File: config.mk
export PLATFORM = ihp-sg13g2
export DESIGN_NAME = mdc_com_sched
export DESIGN_NICKNAME = d
export VERILOG_FILES = /design/src/rtl/mdc_com_sched.sv
export SDC_FILE = /design/constraint.sdc
export NUM_CORES = 1
export LEC_CHECK = 0
export BUFFER_PORTS_ARGS = -buffer_cell sg13g2_buf_1
export CAP_MARGIN = 20
export CORE_UTILIZATION = 50
export DETAILED_ROUTE_END_ITERATION = 12
export GPL_TIMING_DRIVEN = 0
export HOLD_SLACK_MARGIN = 0.08
export MAX_ROUTING_LAYER = Metal4
export PLACE_DENSITY_LB_ADDON = 0.3
export SETUP_SLACK_MARGIN = 0.15
export SYNTH_ARGS = -nofsm -noshare
export SYNTH_HDL_FRONTEND = slang
export SYNTH_SLANG_ARGS = --single-unit
File: constraint.sdc
create_clock -name clk -period 1.3 [get_ports clk]
set_clock_uncertainty 0.2 [all_clocks]
set_input_delay 0.13 -clock clk [delete_from_list [all_inputs] [get_ports clk]]
set_output_delay 0.13 -clock clk [all_outputs]
set_load 0.01 [all_outputs]
File: src/rtl/mdc_com_sched.sv
// mdc_com_sched: frame scheduler for the 32-point radix-2 MDC FFT (commutator config + output framing)
module mdc_com_sched #(
  parameter int PIPE_LAT  = 23,
  parameter int FRAME_CYC = 16
) (
  input  logic       clk,
  input  logic       rst_n,
  input  logic       in_valid,
  input  logic       in_sop,
  output logic       mode,
  output logic [5:0] com_mask,
  output logic [3:0] ph,
  output logic       busy,
  output logic       out_valid,
  output logic       out_sop,
  output logic       frame_done,
  output logic       err_gap,
  output logic       err_sop
);
  typedef enum logic [1:0] {IDLE, FILL, RUN, FLUSH} state_t;
  localparam logic [3:0] LAST = 4'(FRAME_CYC - 1);
  state_t                state_q, state_d;
  logic [3:0]            ph_q, ph_d;
  logic [5:0]            fc_q, fc_d;
  logic [PIPE_LAT-1:0]   sv_q, sv_d, ss_q, ss_d;
  logic [3:0]            oc_q, oc_d, oidx;
  logic                  mode_q, mode_d;
  logic [5:0]            com_mask_q, com_mask_d;
  logic                  err_gap_q, err_gap_d, err_sop_q, err_sop_d;
  logic                  frame_done_q, frame_done_d;
  logic                  acc, acc_sop;
  // state and all registered outputs; reset discards every in-flight frame
  always_ff @(posedge clk or negedge rst_n) begin
    if (!rst_n) begin
      state_q      <= IDLE;
      ph_q         <= '0;
      fc_q         <= '0;
      sv_q         <= '0;
      ss_q         <= '0;
      oc_q         <= '0;
      mode_q       <= 1'b1;
      com_mask_q   <= '0;
      err_gap_q    <= 1'b0;
      err_sop_q    <= 1'b0;
      frame_done_q <= 1'b0;
    end else begin
      state_q      <= state_d;
      ph_q         <= ph_d;
      fc_q         <= fc_d;
      sv_q         <= sv_d;
      ss_q         <= ss_d;
      oc_q         <= oc_d;
      mode_q       <= mode_d;
      com_mask_q   <= com_mask_d;
      err_gap_q    <= err_gap_d;
      err_sop_q    <= err_sop_d;
      frame_done_q <= frame_done_d;
    end
  end
  // next state: ph_q is the phase of the last processed pair, so ph_q==LAST marks a frame boundary
  always_comb begin
    state_d   = state_q;
    ph_d      = ph_q + 4'd1;
    fc_d      = fc_q;
    acc       = 1'b0;
    acc_sop   = 1'b0;
    err_gap_d = 1'b0;
    err_sop_d = 1'b0;
    case (state_q)
      IDLE: begin
        ph_d = 4'd0;
        if (in_valid && in_sop) begin
          state_d = FILL;
          acc     = 1'b1;
          acc_sop = 1'b1;
        end
      end
      FILL, RUN: begin
        if (ph_q == LAST) begin
          if (in_valid && in_sop) begin
            state_d = RUN;
            ph_d    = 4'd0;
            acc     = 1'b1;
            acc_sop = 1'b1;
          end else begin
            state_d   = FLUSH;
            fc_d      = 6'd1;
            err_gap_d = in_valid;
          end
        end else if (!in_valid) begin
          state_d   = FLUSH;
          fc_d      = 6'd1;
          err_gap_d = 1'b1;
        end else if (in_sop) begin
          state_d   = RUN;
          ph_d      = 4'd0;
          acc       = 1'b1;
          acc_sop   = 1'b1;
          err_sop_d = 1'b1;
        end else begin
          acc = 1'b1;
        end
      end
      default: begin
        if (in_valid && in_sop) begin
          state_d = RUN;
          ph_d    = 4'd0;
          fc_d    = 6'd0;
          acc     = 1'b1;
          acc_sop = 1'b1;
        end else if (({1'b0, fc_q} + 7'd1) >= 7'(PIPE_LAT)) begin
          state_d = IDLE;
          ph_d    = 4'd0;
          fc_d    = 6'd0;
        end else begin
          fc_d = fc_q + 6'd1;
        end
      end
    endcase
  end
  // outputs: commutator config for the pair just taken, plus delayed framing and output pair index
  always_comb begin
    mode_d       = state_d != RUN;
    com_mask_d   = (state_d == IDLE) ? 6'd0 :
                   {ph_d[1:0] == 2'b11, ph_d[1:0] == 2'b10, ~ph_d[1], ph_d[2], ~ph_d[2], ph_d[3]};
    sv_d         = (sv_q << 1) | PIPE_LAT'(acc);
    ss_d         = (ss_q << 1) | PIPE_LAT'(acc_sop);
    oidx         = ss_d[PIPE_LAT-1] ? 4'd0 : oc_q + 4'd1;
    oc_d         = sv_d[PIPE_LAT-1] ? oidx : oc_q;
    frame_done_d = sv_d[PIPE_LAT-1] && (oidx == LAST);
  end
  assign mode       = mode_q;
  assign com_mask   = com_mask_q;
  assign ph         = ph_q;
  assign busy       = state_q != IDLE;
  assign out_valid  = sv_q[PIPE_LAT-1];
  assign out_sop    = ss_q[PIPE_LAT-1];
  assign frame_done = frame_done_q;
  assign err_gap    = err_gap_q;
  assign err_sop    = err_sop_q;
endmodule

==> results.yml, run 1 <==
outcome:
  status: "finished, violations left"
  failed_checks: "max-fanout violations, negative setup slack"
grt:
  grt_max_degree: 17
  grt_pass1_wl_mm: 12.0
  antenna_found_initial: 0
  grt_pass1_vias: 1824
  grt_use_total: 0.0945
  grt_overflow: 0
placement:
  dpl_cell_area_mm2: 0.00462
  port_buffers: 20
  dp_hpwl_mm: 3.74
  dp_slack_ps: -152
  place.gp.congestion: 0.584
cts:
  cts_tree: "built"
  cts_buffer_depth: 2
  cts_buffers: 17
  clk_pin_slew_ps: 30
  clock_latency_ps: 330
  h-tree-depth: 4
  cts.sinks: 69
  cts_root_buffer: "buf_4"
drt:
  viasPerCell: 5.78
  vias: 1843
  drt.antenna.violating_nets: 0
  drc_errors: 0
  wl_mm: 7.94
  drtPass1Iterations: 4
  drt-initial-drc-count: 129
  wl_per_cell_um: 24.9
cells_and_area:
  final_util: 0.754
  final_area_mm2: 0.00634
  nNetsFinal: 310
  area_delta_synth_final_pct: 45.7
  multi_input_area_um2: 840
  drive_gt1_frac: 0.166
  regArea_mm2: 0.00339
  num_antenna_cells: 0
  fillerInstances: 298
worst_setup_path:
  max_stage_delay_ps: 470
  cpLargestDelayFamily: "buffers and inverters"
  crit_top_cell: "buf_1"
  crit_chain: "buf_1, dlygate4sd3_1, inv_1, a221oi_1, buf_2, buf_1, buf_1, o21ai_1, nand3_1"
  required_ps: 1310
  r2r_slack_ps: -10
  crit_slowest_cell: "dlygate4sd3_1"
  cp-start-kind: "input port"
  cp_max_fo: 7
  crit_buf_inv: 6
  worstSetupEndpointType: "flop"
  arrival_ps: 1360
  path_class: "input port to flop"
pwr:
  max-vdd-ir-drop_uv: 7320
  p_per_area_mw_per_mm2: 974
  power.total_mw: 6.17
  p_leak_nw: 195
yosys:
  yosysUniqueCellTypes: 27
  syn_area_per_cell_um2: 25.9
  synth_warnings: 1
  ys_ff_latch: 69
  synth_area_mm2: 0.00435
  ys_seq_area_frac: 0.777
  synth.area.top_cells: "dfrbpq_1 78%, nand3_1 2.7%, a21o_1 1.8%, o21ai_1 1.7%, inv_1 1.6%"
  synth_ff_type: "dfrbpq_1"
  yosysMostFrequentCell: "dfrbpq_1"
  synth.top_cell.area_share: 0.777
  synth_fp_nets: 172
  synth_common_cells: "69 x dfrbpq_1, 13 x inv_1, 13 x nand3_1, 8 x nand2_1, 8 x o21ai_1"
  synth_top_cell_by_area: "dfrbpq_1"
  syn_inst: 168
timing:
  relSlewSlack: 0.906
  fin_ws_ps: -48.6
  setup_viol_count_final: 3
  min_period_ps: 1350
  worst_pin_slew_ps: 235
  hold_viol_final: 0
  drv_fanout: 1
  rsz0062_at_grt: "yes"
  maxSlewViolCount: 0
  period_share: 1.04
  max_freq_mhz: 741
die:
  ios: 21
  row_count: 24
  die_w_um: 128
  taps: 0
  die-height_um: 128
  start_util: 0.517
  core_area_mm2: 0.00840
  dieArea_mm2: 0.0165
hold_path:
  worstHoldPathType: "flop to flop"
flow_run:
  maxCapViolCount: 0
-- sequential cells by signal, indices dropped and copies added (netlist names) --
register,flops
ph,3
err_gap,1
ss_q,23
mode,1
fc_q,5
frame_done,1
err_sop,1
com_mask,5
oc_q,4
state_q,2
sv_q,23
-- final timing paths --
path	from	end	cells after the start
setup / recovery	in_valid	fc_q[1]$_DFFE_PN0P_	9
hold / removal	oc_q[3]$_DFFE_PN0P_	frame_done$_DFF_PN0_	1
setup reg to reg	ph[0]$_DFF_PN0_	fc_q[4]$_DFFE_PN0P_	7
hold reg to reg	oc_q[3]$_DFFE_PN0P_	frame_done$_DFF_PN0_	1
max in group asynchronous	rst_n	ss_q[21]$_DFF_PN0_	5
min in group asynchronous	rst_n	fc_q[1]$_DFFE_PN0P_	3
-- layout make-up --
class,count,share of cell area
flip-flops and latches,69,0.535
repair buffers,119,0.232
plain buffers,5,0.0112
inverters,13,0.0135
clock buffers,21,0.0664
multi-input cells,81,0.133
clock inverters,11,0.00945
-- layer usage --
| metal | routed length [um] | track usage |
|---|---|---|
| Metal2 | 4850 | 0.199 |
| Metal3 | 2720 | 0.0859 |
| Metal4 | 372 | 0.00174 |
| Metal5 | 0 | - |
-- per-stage QoR --
stage / hold slack (ps) / cells / TNS, ps
finish: 111 / 319 / -74.2
global route: 130 / 319 / -270
CTS: 109 / 309 / 0
detailed placement: -15.8 / 204 / -795
global placement: -14.5 / 188 / -50890
floorplan: -16.4 / 168 / 0
-- layout by cell type (no fill, tap or decap), types with 7 or more instances in the layout --
master and count:
a21oi_1 7, buf_1 55, buf_2 14, buf_8 23, dfrbpq_1 63, dlygate4sd3_1 50
inv_1 22, nand2_1 7, nand3_1 13, o21ai_1 8
-- repair_timing --
| item | 4_1_cts | 5_1_grt |
|---|---|---|
| resized for setup | 19 | 13 |
| pin swaps | 9 | 4 |
| hold buffers | 50 | 0 |
| endpoints found under the setup margin | 17 | 44 |
| hold endpoints to repair | 59 | 0 |
| setup buffers | 23 | 10 |
-- report_power, final --
| group | internal (mW) | total, mW | switching, mW |
|---|---|---|---|
| Clock | 0.985 | 1.58 | 0.591 |
| Sequential | 3.41 | 3.54 | 0.130 |
| Combinational | 0.581 | 1.06 | 0.478 |
| Total | 4.97 | 6.17 | 1.20 |
-- logic make-up (layout without fill, tap and decap cells) --
kind of cell / count (synthesis) / count (layout) / synth area share
xor+xnor: 5 / 5 / 0.0167
buf+inv: 18 / 169 / 0.0305
simple gates: 49 / 49 / 0.106
flops: 69 / 69 / 0.777
compound gates: 26 / 26 / 0.0655
mux: 1 / 1 / 0.00417
(Power assumes the default switching activity.)
==> run 2: changes to the inputs <==
--- a/config.mk
+++ b/config.mk
@@ -8,6 +8,7 @@
 export BUFFER_PORTS_ARGS = -buffer_cell sg13g2_buf_1
 export CAP_MARGIN = 20
 export CORE_UTILIZATION = 50
+export CTS_CLUSTER_SIZE = 7
 export DETAILED_ROUTE_END_ITERATION = 12
 export GPL_TIMING_DRIVEN = 0
 export HOLD_SLACK_MARGIN = 0.08
==> constraint.sdc (replaced) <==
create_clock -name clk -period 1.3 [get_ports clk]
set_clock_uncertainty 0.2 [all_clocks]
set_input_delay 0.065 -clock clk [delete_from_list [all_inputs] [get_ports clk]]
set_output_delay 0.065 -clock clk [all_outputs]
set_load 0.01 [all_outputs]
==> results.yml, run 2 (synthesized netlist as in run 1, its figures left out) <==
outcome:
  status: "finished, violations left"
  failed_checks: "max-fanout violations"
cells_and_area:
  multi_input_area_um2: 838
  regArea_mm2: 0.00339
  area_delta_synth_final_pct: 42.5
  final_util: 0.737
  fillerInstances: 318
  reg_top3: "ss_q x23, sv_q x23"
  nNetsFinal: 298
  num_antenna_cells: 0
  final_cells: 307
  drive_gt1_frac: 0.150
  layout_commonest_cell: "dfrbpq_1"
  final_cell_mix: "62 x dfrbpq_1, 53 x buf_1, 47 x dlygate4sd3_1, 23 x inv_1, 22 x buf_8"
placement:
  dp_hpwl_mm: 3.74
  place.gp.congestion: 0.584
  placed_cells: 204
  port_buffers: 20
pwr:
  p_per_area_mw_per_mm2: 984
  max-vdd-ir-drop_uv: 7310
  power_frac_seq: 0.580
  combPwrFrac: 0.162
  switchingPower_mw: 1.16
  p_sw_frac: 0.189
  p_leak_nw: 199
  p_int_mw: 4.94
  clkPwrFrac: 0.257
drt:
  wl_metal4_um: 311
  wl_per_cell_um: 23.4
  drtPass1Iterations: 4
  wl_metal3_mm: 2.57
  drt.antenna.violating_nets: 0
  viasPerCell: 5.65
  wl_mm: 7.18
  drt-initial-drc-count: 119
  vias: 1734
  drt-metal2-wl_mm: 4.29
  drc_errors: 0
die:
  taps: 0
  die_w_um: 128
  core_area_mm2: 0.00840
  ios: 21
  start_util: 0.517
  row_count: 24
  die-height_um: 128
  dieArea_mm2: 0.0165
worst_setup_path:
  crit_buf_inv: 3
  required_ps: 1310
  crit_chain: "and4_1, buf_8, a221oi_1, buf_2, buf_1, or4_1, a21oi_2"
  max_stage_delay_ps: 190
  cpLargestDelayFamily: "simple AND/OR/NAND/NOR gates"
  arrival_ps: 1250
  crit_slowest_cell: "dfrbpq_2"
  worstSetupEndpointType: "flop"
  cp-start-kind: "flop"
  path_class: "flop to flop"
  cp_max_fo: 3
grt:
  antenna_found_initial: 0
  grt_pass1_wl_mm: 11.4
  grt_pass1_vias: 1772
  grt_use_total: 0.0906
  grt_overflow: 0
  grt_max_degree: 17
flow_run:
  maxCapViolCount: 0
hold_path:
  worstHoldPathType: "flop to flop"
cts:
  clock_latency_ps: 330
  cts_buffers: 17
  cts_tree: "built"
  clk_pin_slew_ps: 30
  cts.sinks: 69
  h-tree-depth: 4
  cts_buffer_depth: 2
  cts_root_buffer: "buf_4"
timing:
  setup_viol_count_final: 0
  maxSlewViolCount: 0
  max_freq_mhz: 810
  drv_fanout: 1
  hold_viol_final: 0
  period_share: 0.950
  worst_pin_slew_ps: 234
  min_period_ps: 1240
  relSlewSlack: 0.907
  rsz0062_at_grt: "yes"
## run 2: cell type report
cell class | instances | share of cell area
sequential | 69 | 0.547
timing repair buffer | 107 | 0.215
multi-input combinational | 81 | 0.135
clock buffer | 21 | 0.0679
inverter | 13 | 0.0135
buffer | 5 | 0.0114
clock inverter | 11 | 0.00966
## run 2: final timing paths
check                      slack [ps]  depth (start not counted)              endpoint                start
max                                60                          7   fc_q[4]$_DFFE_PN0P_      ph[2]$_DFF_PN0_
min                               110                          1  frame_done$_DFF_PN0_  oc_q[3]$_DFFE_PN0P_
max reg2reg                        60                          7   fc_q[4]$_DFFE_PN0P_      ph[2]$_DFF_PN0_
min reg2reg                       110                          1  frame_done$_DFF_PN0_  oc_q[3]$_DFFE_PN0P_
max in group asynchronous         250                          5     sv_q[2]$_DFF_PN0_                rst_n
min in group asynchronous         350                          4     ss_q[8]$_DFF_PN0_                rst_n
## run 2: worst register-to-register path: stages (launching register included)
cell and delay [ps]:
dfrbpq_2 190, and4_1 170, buf_8 80, a221oi_1 60, buf_2 110, buf_1 80, or4_1 180, a21oi_2 60
## run 2: power groups by stage
stage	registers [mW]	clock network, mW	logic [mW]
2_1_floorplan	3.57	0	0.368
4_1_cts	3.53	1.59	0.904
3_5_place_dp	3.58	0	0.600
5_1_grt	3.57	1.69	1.08
6_report	3.54	1.57	0.990
3_3_place_gp	3.57	0	0.548
## run 2: through the flow
stage	total power, mW	setup WS (ps)	cell area [um^2]	TNS [ps]	hold WS, ps
after floorplan	3.94	109	4360	0	-55.6
after global placement	4.12	-690	4500	-46410	-14.5
after detailed placement	4.18	-152	4620	-795	-15.8
after CTS	6.02	100	6110	0	91.1
after global routing	6.34	7.65	6200	0	114
final	6.10	64.8	6200	0	112
## run 2: repair_timing
action | in CTS | in global routing
endpoints found under the setup margin | 17 | 22
hold buffers | 47 | 0
gates resized for setup | 17 | 8
endpoints found under the hold margin | 74 | 0
setup buffers | 17 | 7
pin swaps | 10 | 8
## run 2: per-layer routing
metal / GRT usage / share of wire / vias up
Metal1: - / - / 895
Metal2: 0.189 / 0.60 / 789
Metal5: - / 0 / -
Metal4: 0.00116 / 0.043 / 0
Metal3: 0.0841 / 0.36 / 50
